### config.mk
export PLATFORM = ihp-sg13g2
export DESIGN_NAME = fetch_decode_queue
export DESIGN_NICKNAME = d
export VERILOG_FILES = /design/src/rtl/fetch_decode_queue_pkg.sv /design/src/rtl/fetch_decode_queue_dq_ptr_ctl.sv /design/src/rtl/fetch_decode_queue.sv
export SDC_FILE = /design/constraint.sdc
export NUM_CORES = 1
export LEC_CHECK = 0
export BUFFER_PORTS_ARGS = -buffer_cell sg13g2_buf_2
export CAP_MARGIN = 40
export CORE_UTILIZATION = 60
export DETAILED_ROUTE_END_ITERATION = 6
export MAX_ROUTING_LAYER = Metal4
export PLACE_DENSITY = 0.88
export SYNTH_ARGS = -nofsm -noshare
export SYNTH_HDL_FRONTEND = slang
export SYNTH_HIERARCHICAL = 1
export SYNTH_SLANG_ARGS = --single-unit
### constraint.sdc
create_clock -name in_clk -period 3 [get_ports in_clk]
set_clock_uncertainty 0.05 [all_clocks]
set_input_delay 0.45 -clock in_clk [delete_from_list [all_inputs] [get_ports in_clk]]
set_output_delay 0.45 -clock in_clk [all_outputs]
set_load 0.02 [all_outputs]
### src/rtl/fetch_decode_queue_pkg.sv
// rtl/fetch_decode_queue_pkg.sv - shared types and halt-pattern constants for the fetch/decode queue
package fetch_decode_queue_pkg;

  typedef enum logic [1:0] {
    DQ_RUN       = 2'd0,
    DQ_HALT_SEEN = 2'd1,
    DQ_HALTED    = 2'd2
  } dq_state_t;

  localparam logic [31:0] HLT_MASK  = 32'hFFE0_001F;
  localparam logic [31:0] HLT_MATCH = 32'hD440_0000;

  localparam int DQ_INSN_BITS = 32;
  localparam int DQ_PC_BITS   = 64;

  typedef struct packed {
    logic [DQ_INSN_BITS-1:0] insnbits;
    logic [DQ_PC_BITS-1:0]   pc;
  } dq_entry_t;

  function automatic logic is_hlt(input logic [31:0] word);
    return (word & HLT_MASK) == HLT_MATCH;
  endfunction

endpackage

### src/rtl/fetch_decode_queue_dq_ptr_ctl.sv
// rtl/fetch_decode_queue_dq_ptr_ctl.sv - head/tail/count registers for the circular queue
module dq_ptr_ctl #(
  parameter int DEPTH = 8,
  parameter int AW    = $clog2(DEPTH)
) (
  input  logic          in_clk,
  input  logic          in_rst_n,
  input  logic          in_enq,
  input  logic          in_deq,
  input  logic          in_flush,
  output logic [AW-1:0] out_head,
  output logic [AW-1:0] out_tail,
  output logic [AW:0]   out_count
);

  // DEPTH is a power of two, so pointer wrap is plain overflow
  always_ff @(posedge in_clk or negedge in_rst_n) begin
    if (!in_rst_n) begin
      out_head  <= '0;
      out_tail  <= '0;
      out_count <= '0;
    end else if (in_flush) begin
      out_head  <= '0;
      out_tail  <= '0;
      out_count <= '0;
    end else begin
      if (in_enq) out_tail <= out_tail + 1'b1;
      if (in_deq) out_head <= out_head + 1'b1;
      if (in_enq && !in_deq)      out_count <= out_count + 1'b1;
      else if (!in_enq && in_deq) out_count <= out_count - 1'b1;
    end
  end

endmodule

### src/rtl/fetch_decode_queue.sv
// rtl/fetch_decode_queue.sv - DEPTH-entry instruction queue between fetch and decode with flush and halt tracking
module fetch_decode_queue
  import fetch_decode_queue_pkg::*;
#(
  parameter int DEPTH     = 8,
  parameter int INSN_BITS = 32,
  parameter int PC_BITS   = 64
) (
  input  logic                       in_clk,
  input  logic                       in_rst_n,
  input  logic [INSN_BITS-1:0]       in_fetch_insnbits,
  input  logic [PC_BITS-1:0]         in_fetch_pc,
  input  logic                       in_fetch_done,
  output logic                       out_fetch_ready,
  input  logic                       in_stall,
  input  logic                       in_flush,
  output logic [INSN_BITS-1:0]       out_insnbits,
  output logic [PC_BITS-1:0]         out_pc,
  output logic                       out_done,
  output logic [$clog2(DEPTH):0]     out_count,
  output logic                       out_full,
  output logic                       out_empty,
  output logic                       out_halted
);

  localparam int AW = $clog2(DEPTH);
  localparam logic [AW:0] FULL_COUNT = (AW+1)'(DEPTH);

  logic [AW-1:0]        head;
  logic [AW-1:0]        tail;
  logic [AW:0]          count;
  logic                 enq;
  logic                 deq;
  dq_state_t            state;
  logic [INSN_BITS-1:0] insn_mem [DEPTH];
  logic [PC_BITS-1:0]   pc_mem   [DEPTH];

  assign out_count       = count;
  assign out_empty       = (count == '0);
  assign out_full        = (count == FULL_COUNT);
  assign out_halted      = (state == DQ_HALTED);
  assign out_done        = !out_empty && !out_halted;
  assign out_fetch_ready = !out_full && (state == DQ_RUN) && !in_flush;
  assign enq             = in_fetch_done && out_fetch_ready;
  assign deq             = out_done && !in_stall;
  assign out_insnbits    = out_done ? insn_mem[head] : '0;
  assign out_pc          = out_done ? pc_mem[head]   : '0;

  dq_ptr_ctl #(.DEPTH(DEPTH), .AW(AW)) u_ptr_ctl (
    .in_clk    (in_clk),
    .in_rst_n  (in_rst_n),
    .in_enq    (enq),
    .in_deq    (deq),
    .in_flush  (in_flush),
    .out_head  (head),
    .out_tail  (tail),
    .out_count (count)
  );

  // Storage is deliberately left out of reset; only the pointers define validity
  always_ff @(posedge in_clk) begin
    if (enq) begin
      insn_mem[tail] <= in_fetch_insnbits;
      pc_mem[tail]   <= in_fetch_pc;
    end
  end

  always_ff @(posedge in_clk or negedge in_rst_n) begin
    if (!in_rst_n) begin
      state <= DQ_RUN;
    end else begin
      case (state)
        DQ_RUN:
          if (enq && is_hlt(in_fetch_insnbits[31:0])) state <= DQ_HALT_SEEN;
        DQ_HALT_SEEN:
          if (in_flush) state <= DQ_RUN;
          else if (deq && is_hlt(insn_mem[head][31:0])) state <= DQ_HALTED;
        default:
          state <= DQ_HALTED;
      endcase
    end
  end

endmodule

==> results of run 1 <==
logic make-up (layout without fill, tap and decap cells):
kind of cell	Yosys count	in the layout	synth area share, %
buffers and inverters	274	620	5.20
DFF	780	780	57.7
muxes	961	961	32.1
other	1	768	0.0110
and+or+nand+nor	268	268	3.21
xor gates and xnor gates	9	9	0.197
AOI/OAI and AO/OA	107	107	1.51
cell usage in the layout, fill, tap and decap left out, types with 2 or more instances in the layout:
| cell type | instances |
|---|---|
| nor3_1 | 7 |
| or4_1 | 3 |
| nand2_1 | 182 |
| xnor2_1 | 3 |
| inv_1 | 6 |
| a21oi_1 | 94 |
| nand4_1 | 4 |
| xor2_1 | 6 |
| buf_16 | 129 |
| mux4_1 | 192 |
| dfrbpq_1 | 780 |
| and4_1 | 2 |
| a21o_1 | 3 |
| tiehi | 768 |
| nor2b_1 | 14 |
| nand2b_1 | 10 |
| o21ai_1 | 5 |
| a22oi_1 | 2 |
| nand3_1 | 10 |
| and2_1 | 4 |
| nor2_1 | 21 |
| buf_2 | 236 |
| buf_1 | 236 |
| a21oi_2 | 2 |
| nor4_1 | 5 |
| nor2b_2 | 2 |
| mux2_1 | 769 |
| buf_4 | 11 |
sequential cells by signal (all words and copies together), names as in the netlist:
signal	flops
state	2
u_ptr_ctl/out_count	4
pc_mem	512
insn_mem	256
u_ptr_ctl/out_tail	3
u_ptr_ctl/out_head	3
power by group:
| group | internal (W) | total (W) | switching, W |
|---|---|---|---|
| clock network | 0.00623 | 0.00933 | 0.00310 |
| logic | 0.0000392 | 0.000274 | 0.000234 |
| registers | 0.0141 | 0.0141 | 0.0000000000000000000896 |
final timing paths:
check                                                           to  slack (ns)  depth (start not counted)
worst max register to register                state[0]$_DFFE_PN0P_        0.58                          7
worst max-delay path                                     out_pc[7]        0.30                          8
max in group asynchronous        u_ptr_ctl/out_head[1]$_DFFE_PN0P_        2.27                          2
worst min register to register           insn_mem[7][28]$_DFFE_PP_        0.24                          2
min in group asynchronous       u_ptr_ctl/out_count[1]$_DFFE_PN0P_        0.27                          1
worst min-delay path            u_ptr_ctl/out_count[3]$_DFFE_PN0P_        0.23                          2
through the flow:
| stage | hold WS (ns) | instance area, sq um | setup slack (ns) | instances | util (%) |
|---|---|---|---|---|---|
| after floorplan | 0.212 | 71800 | 1.23 | 3167 | - |
| after global placement | 0.223 | 72400 | 0.530 | 3383 | 66.3 |
| after detailed placement | 0.231 | 72400 | 0.436 | 3383 | 66.3 |
| after CTS | 0.171 | 78200 | 0.225 | 3513 | 71.7 |
| after global routing | 0.152 | 78200 | 0.106 | 3513 | 71.7 |
| final | 0.227 | 78200 | 0.305 | 3513 | 71.7 |
routing by layer:
layer | wire (um) | up-vias
Metal1 | - | 10968
Metal2 | 67400 | 10375
Metal3 | 52600 | 413
Metal4 | 2670 | 0
Metal5 | 0 | -
worst register-to-register path, delay by kind of cell (launching register included):
family	cells	stage delay [ns]
simple gates	2	0.59
mux	1	0.31
buf+inv	2	0.60
compound gates	2	0.38
flops	1	0.39
cell type report:
| class | count | area [sq um] | area share (%) |
|---|---|---|---|
| multi-input combinational | 1345 | 24500 | 31.4 |
| clock inverter | 1 | 10.9 | 0.0139 |
| tie | 768 | 5570 | 7.13 |
| sequential | 780 | 38200 | 48.8 |
| inverter | 7 | 39.9 | 0.0510 |
| clock buffer | 129 | 5850 | 7.48 |
| timing repair buffer | 483 | 4010 | 5.13 |
==> impl_metrics.tcl, run 1 <==
set metrics [dict create \
    grt-ovfl-total 0 \
    cts.sinks 780 \
    setup_viol 0 \
    area_growth_pct 18.2 \
    finalNetCount 3601 \
    grt_util_metal4_pct 0.184 \
    crit_slowest_cell "buf_1" \
    min-delay-start "in_flush" \
    ctsHoldBuffers 0 \
    grt_start_max_net_pins 17 \
    max-slew-margin-rel_pct 71.4 \
    cts_resized 0 \
    drt-vias-per-instance 6.19 \
    fmax_mhz 371 \
    drtIter0Drc 1186 \
    critPathTopFamily "buffers and inverters" \
    drc 0 \
    crit_required_ns 2.50 \
    synth_common_cells "dfrbpq_1, mux2_1, mux4_1, nand2_1, buf_1" \
    num_vias 21756 \
    dieArea_sq_um 135000 \
    tritoncts "done" \
    drtPass1Iterations 5 \
    critPathLaunchType "flop" \
    htreeDepth 4 \
    cp_cell_sequence "buf_1 -> buf_1 -> buf_1 -> buf_1 -> buf_1 -> nand2_1 -> a21oi_1 -> buf_2" \
    core_sq_um 109000 \
    violations "max-fanout violations" \
    grt_pass1_wl_um 186000 \
    drv_fanout 1 \
    avgSynthCellArea_sq_um 27.6 \
    io_pins 206 \
    irDropWorstVdd_v 0.00679 \
    cts_setup_buffers 0 \
    finalCritPeriodShare_pct 89.8 \
    leakagePower_nw 2530 \
    start_util_pct 60.7 \
    worstPathArrival_ns 2.20 \
    antenna_found_initial 0 \
    dp_hpwl_um 90300 \
    clkLatencyLatePin_ns 0.36 \
    synth-seq-area-share_pct 57.7 \
    drt_wl_total_um 123000 \
    drv_slew 0 \
    cpPeakStageDelay_ns 0.32 \
    fin_tns_setup_ns 0 \
    synth_top_area_share_pct 57.7 \
    end_kind "primary output" \
    min_period_ns 2.70 \
    antennaDiodeCount 0 \
    metal3_usage_pct 18.2 \
    drv_cap 0 \
    rows 87 \
    crit_fanout 8 \
    r2r_start "u_ptr_ctl/out_head[2]$_DFFE_PN0P_" \
    syn_inst 2400 \
    yosys-top-cells-area "dfrbpq_1, mux2_1, mux4_1" \
    yosysMostFrequentCell "dfrbpq_1" \
    yosys_register_bits 780 \
    antenna_left 0 \
    nWellTaps 0 \
    finalHoldViolations 0 \
    path_clk_slew_ns 0.03 \
    yosysUniqueCellTypes 35 \
    port_buffers 205 \
    outcome "complete, but fails checks" \
    layout-drive-gt1-share_pct 10.9 \
    place.gp.congestion 0.608 \
    grt_util_metal2_pct 29.6 \
    power_density_nw_per_um2 303 \
    crit_start "u_ptr_ctl/out_head[1]$_DFFE_PN0P_" \
    worst_pin_slew_ns 0.717 \
    critical_path_class "flop to primary output" \
    rsz0062_at_grt "no" \
    hold_path.class "primary input to flop" \
    ys.flop_type "dfrbpq_1" \
    wl_per_cell_um 34.9 \
    crit_buf_inv 6 \
    cts_buffers 115 \
    cp_common_cell "buf_1" \
    grt-busiest-layer "Metal2" \
    synthesis.area_sq_um 66200 \
    yosys_warnings 4 \
    cts_buffer_depth 3 \
    die_w_um 367 \
    yosysTopAreaCell "dfrbpq_1" \
    die_h_um 367 \
    grt_util_all_layers_pct 16.2 \
    ctsRootBufferMaster "buf_16" \
    total_power_w 0.0237 \
    grt_pass1_vias 23910 \
    fillers 4132 \
]
(Power assumes the default switching activity.)
==> run 2, diff against run 1 <==
Settings changed: BUFFER_PORTS_ARGS -buffer_cell sg13g2_buf_2 to -buffer_cell sg13g2_buf_4, CORE_MARGIN set to 22, SKIP_CTS_REPAIR_TIMING set to 1.
==> run 2 against run 1 <==
  * The flow still finishes with violations (max-fanout violations)
  * Total power is 0.11% higher
  * Count of clock-buffer cells in the layout stayed put
  * Fmax is 0.15% higher
  * Worst hold slack worse by 0.0071 ns
  * Die area rose by 5.0%
  * Non-clock buffer count grew 9
  * Cell count up 0.26%
  * First-iteration DRC count shrank 25%
  * Wire length shrank 0.68%
  * Critical path type unchanged
  * Critical endpoint is now out_pc[15]
==> impl_metrics.tcl, run 2 (synthesis gave the netlist of run 1 again) <==
set metrics [dict create \
    outcome "complete, but fails checks" \
    violations "max-fanout violations" \
    crit_fanout 8 \
    rsz0062_at_grt "no" \
    final_common_cell "dfrbpq_1" \
    core_sq_um 109000 \
    drtPass1Iterations 5 \
    wl_per_cell_um 34.6 \
    ctsRootBufferMaster "buf_16" \
    critPathLaunchType "flop" \
    drc 0 \
    grt_pass1_vias 23828 \
    path_clk_slew_ns 0.02 \
    setup_viol 0 \
    fmax_mhz 372 \
    die_w_um 376 \
    layout-drive-gt1-share_pct 11.4 \
    clkLatencyLatePin_ns 0.35 \
    worst_pin_slew_ns 0.439 \
    antennaDiodeCount 0 \
    die_h_um 376 \
    cts.sinks 780 \
    worstPathArrival_ns 2.19 \
    nWellTaps 0 \
    grt_start_max_net_pins 17 \
    drv_cap 0 \
    top_register "pc_mem" \
    dieArea_sq_um 141000 \
    wl_metal2_um 67900 \
    layout_common_cells "dfrbpq_1, mux2_1, tiehi" \
    drt-vias-per-instance 6.09 \
    cts_buffer_depth 3 \
    grt_pass1_wl_um 185000 \
    wl_metal4_um 1860 \
    tritoncts "done" \
    port_buffers 205 \
    place.gp.congestion 0.645 \
    max-slew-margin-rel_pct 82.5 \
    drv_slew 0 \
    irDropWorstVdd_v 0.00514 \
    drv_fanout 1 \
    crit_required_ns 2.50 \
    largest_reg_flops 512 \
    io_pins 206 \
    grt-ovfl-total 0 \
    power_density_nw_per_um2 298 \
    critical_path_class "flop to primary output" \
    finalNetCount 3610 \
    fin_tns_setup_ns 0 \
    num_vias 21456 \
    cts_buffers 115 \
    leakagePower_nw 2480 \
    area_growth_pct 20.1 \
    hold_path.class "primary input to flop" \
    min_period_ns 2.69 \
    fillers 4047 \
    finalHoldViolations 0 \
    finish.instance_area_sq_um 79500 \
    htreeDepth 4 \
    start_util_pct 60.7 \
    antenna_found_initial 0 \
    finalCritPeriodShare_pct 89.7 \
    reg_top3 "pc_mem (512), insn_mem (256), u_ptr_ctl/out_count (4)" \
    postPlaceCellArea_sq_um 73700 \
    dp_hpwl_um 90400 \
    rows 87 \
    end_kind "primary output" \
    drt_wl_total_um 122000 \
    drtIter0Drc 889 \
    grt_util_all_layers_pct 15.3 \
    metal3WireLength_um 52000 \
    antenna_left 0 \
]
## run 2: cell types whose count changed in the layout (fill, tap and decap cells not counted)
cell,delta
buf_4,+215
buf_2,-200
buf_1,-8
buf_8,+2
## run 2: path summary, 6_finish.rpt
| check | startpoint | end | slack, ns | depth (start not counted) |
|---|---|---|---|---|
| max in group asynchronous | in_rst_n | state[1]$_DFFE_PN0P_ | 2.32 | 2 |
| setup reg to reg | u_ptr_ctl/out_head[2]$_DFFE_PN0P_ | state[1]$_DFFE_PN0P_ | 0.66 | 8 |
| hold / removal | in_flush | u_ptr_ctl/out_tail[0]$_DFFE_PN0P_ | 0.22 | 2 |
| setup / recovery | u_ptr_ctl/out_count[1]$_DFFE_PN0P_ | out_pc[15] | 0.31 | 7 |
| hold reg to reg | insn_mem[5][28]$_DFFE_PP_ | insn_mem[5][28]$_DFFE_PP_ | 0.26 | 2 |
| min in group asynchronous | in_rst_n | u_ptr_ctl/out_count[0]$_DFFE_PN0P_ | 0.25 | 1 |
## run 2: routing by layer
metal   GRT usage [%]  part of all wire (%)  vias up
Metal5              -                     0        -
Metal1              -                     -    10959
Metal2           28.2                    56    10194
Metal4         0.0773                   1.5        0
Metal3           17.1                    43      303
## run 2: report_power, final
group / internal, W / switching (W) / total (W)
sequential: 0.0141 / 0.000000000000000000109 / 0.0141
combinational: 0.0000671 / 0.000229 / 0.000297
clock: 0.00623 / 0.00310 / 0.00933
## run 2: stage by stage
| stage | utilization (%) | setup slack, ns | hold slack, ns | std cells | power (W) |
|---|---|---|---|---|---|
| after floorplan | - | 1.23 | 0.212 | 3167 | 0.0144 |
| after global placement | 67.5 | 0.683 | 0.222 | 3392 | 0.0145 |
| after detailed placement | 67.5 | 0.668 | 0.235 | 3392 | 0.0145 |
| after CTS | 72.9 | 0.205 | 0.155 | 3522 | 0.0237 |
| after global routing | 72.9 | 0.0159 | 0.149 | 3522 | 0.0241 |
| final | 72.9 | 0.309 | 0.220 | 3522 | 0.0237 |
## run 2: critical path, stage by stage (launching register included)
cell and delay (ns):
dfrbpq_1 0.23, nor3_1 0.32, nor2b_1 0.20, or2_1 0.25, buf_1 0.30, buf_1 0.28, a21oi_1 0.13, buf_4 0.12
## run 2: area by class of cell
cell class / count / area, sq um / area share [%]
multi-input combinational: 1345 / 24500 / 30.8
tie: 768 / 5570 / 7.01
inverter: 7 / 39.9 / 0.0502
timing repair buffer: 492 / 5310 / 6.68
clock buffer: 129 / 5850 / 7.36
clock inverter: 1 / 10.9 / 0.0137
sequential: 780 / 38200 / 48.1
==> run 3, diff against run 2 <==
Clock period 3 ns to 3.08 ns, I/O delays scaled along.
==> run 3 against run 2 <==
  * The flow still finishes with violations (max-fanout violations)
  * Wire length grew 1.5%
  * Register-to-register slack improved by 0.21 ns
  * Die area stayed put
  * Combinational power is 2% lower
  * Design area fell by 0.20%
  * Worst setup slack got worse by 0.017 ns
  * Total power decreased by 2.6%
  * Sequential power down 3%
  * Non-clock buffer count shrank 7
  * Sequential share of layout area rose by 0.098 points
  * Via count rose by 0.48%
  * Critical path type unchanged
  * Largest power group unchanged
==> impl_metrics.tcl, run 3 (synthesis gave the netlist of run 1 again) <==
set metrics [dict create \
    io_pins 206 \
    layout_common_cells "dfrbpq_1, mux2_1, tiehi" \
    grt_start_max_net_pins 17 \
    crit_fanout 8 \
    total_power_w 0.0231 \
    drv_fanout 1 \
    drt-vias-per-instance 6.13 \
    num_vias 21558 \
    fin_tns_setup_ns 0 \
    setup_slack_ns 0.291 \
    grt-ovfl-total 0 \
    r2r_start "u_ptr_ctl/out_count[0]$_DFFE_PN0P_" \
    worst_pin_slew_ns 0.446 \
    whs_ns 0.232 \
    setup_viol 0 \
    drc 0 \
    cp_common_cell "buf_1" \
    hold_path.class "flop to flop" \
    critPathLaunchType "flop" \
    antenna_found_initial 0 \
    drtPass1Iterations 5 \
    wl_per_cell_um 35.2 \
    htreeDepth 4 \
    reg_top3 "pc_mem (512), insn_mem (256), u_ptr_ctl/out_count (4)" \
    critical_path_class "flop to primary output" \
    dieArea_sq_um 141000 \
    clkLatencyLatePin_ns 0.35 \
    end_kind "primary output" \
    r2r_slack_ns 0.87 \
    port_buffers 205 \
    power_density_nw_per_um2 291 \
    cts_buffer_depth 3 \
    drt_wl_total_um 124000 \
    finalCritPeriodShare_pct 90.5 \
    layout-drive-gt1-share_pct 11.0 \
    finalNetCount 3603 \
    path_clk_slew_ns 0.02 \
    largest_reg_flops 512 \
    start_util_pct 60.7 \
    r2r-end "pc_mem[0][37]$_DFFE_PP_" \
    antennaDiodeCount 0 \
    place.gp.congestion 0.646 \
    violations "max-fanout violations" \
    antenna_left 0 \
    ff2ff_path_depth 9 \
    core_sq_um 109000 \
    final_common_cell "dfrbpq_1" \
    grt_pass1_wl_um 188000 \
    irDropWorstVdd_v 0.00372 \
    min-delay-start "insn_mem[3][28]$_DFFE_PP_" \
    finalHoldViolations 0 \
    outcome "complete, but fails checks" \
    grt_pass1_vias 23902 \
    dp_slack_ns 0.632 \
    cp_cell_sequence "nor3_1 -> nor2b_1 -> or2_1 -> buf_1 -> buf_1 -> a21oi_1 -> buf_4" \
    crit_required_ns 2.57 \
    die_h_um 376 \
    rows 87 \
    grt_util_all_layers_pct 15.5 \
    holdPathStages 2 \
    area_growth_pct 19.9 \
    fmax_mhz 359 \
    cpPeakStageDelay_ns 0.38 \
    fillers 4073 \
    final_util_pct 72.8 \
    max-slew-margin-rel_pct 82.2 \
    drtIter0Drc 1142 \
    leakagePower_nw 2490 \
    top_register "pc_mem" \
    nWellTaps 0 \
    cts.sinks 780 \
    drv_slew 0 \
    rsz0062_at_grt "no" \
    min_period_ns 2.79 \
    ctsRootBufferMaster "buf_16" \
    die_w_um 376 \
    cts_buffers 115 \
    dp_hpwl_um 90100 \
    drv_cap 0 \
    worstPathArrival_ns 2.28 \
    crit_slowest_cell "nor3_1" \
    min_to "insn_mem[3][28]$_DFFE_PP_" \
    tritoncts "done" \
]
## run 3: worst max-delay path by stage
stage | startpoint | endpoint | slack [ns] | cells past startpoint
floorplan | u_ptr_ctl/out_head[2]$_DFFE_PN0P_ | out_insnbits[1] | 1.30 | 7
CTS | u_ptr_ctl/out_count[0]$_DFFE_PN0P_ | out_pc[10] | 0.19 | 7
finish | u_ptr_ctl/out_count[0]$_DFFE_PN0P_ | out_insnbits[17] | 0.29 | 7
global placement | u_ptr_ctl/out_count[0]$_DFFE_PN0P_ | out_pc[18] | 0.64 | 7
detailed placement | u_ptr_ctl/out_count[0]$_DFFE_PN0P_ | out_pc[10] | 0.63 | 7
global route | u_ptr_ctl/out_count[0]$_DFFE_PN0P_ | out_pc[10] | 0.02 | 7
## run 3: critical path, delay by kind of cell (launching register included)
kind	cells	cell delay, ns
DFF	1	0.23
AOI/OAI and AO/OA	1	0.13
and+or+nand+nor	3	0.90
buffers and inverters	3	0.66
## run 3: per-stage QoR
stage | area (sq um) | cells
3_3_place_gp | 73500 | 3385
3_5_place_dp | 73500 | 3385
2_1_floorplan | 71800 | 3167
6_report | 79400 | 3515
4_1_cts | 79400 | 3515
5_1_grt | 79400 | 3515
## run 3: final cells by class
type                    count  area, sq um  area share (%)
flip-flops and latches    780        38200            48.2
multi-input cells        1345        24500            30.9
clock buffers             129         5850            7.37
tie cells                 768         5570            7.02
repair buffers            485         5150            6.49
inverters                   7         39.9          0.0503
clock inverters             1         10.9          0.0137
## run 3: layer usage
| layer | track usage [%] | wire [um] | share of wire (%) |
|---|---|---|---|
| Metal2 | 28.5 | 68600 | 55 |
| Metal3 | 17.4 | 52900 | 43 |
| Metal4 | 0.143 | 2170 | 1.8 |
| Metal5 | - | 0 | 0 |
## run 3: power breakdown
part	internal (W)	switching, W
Combinational	0.0000654	0.000225
Sequential	0.0137	0.000000000000000000111
Clock	0.00607	0.00302
Total	0.0199	0.00325
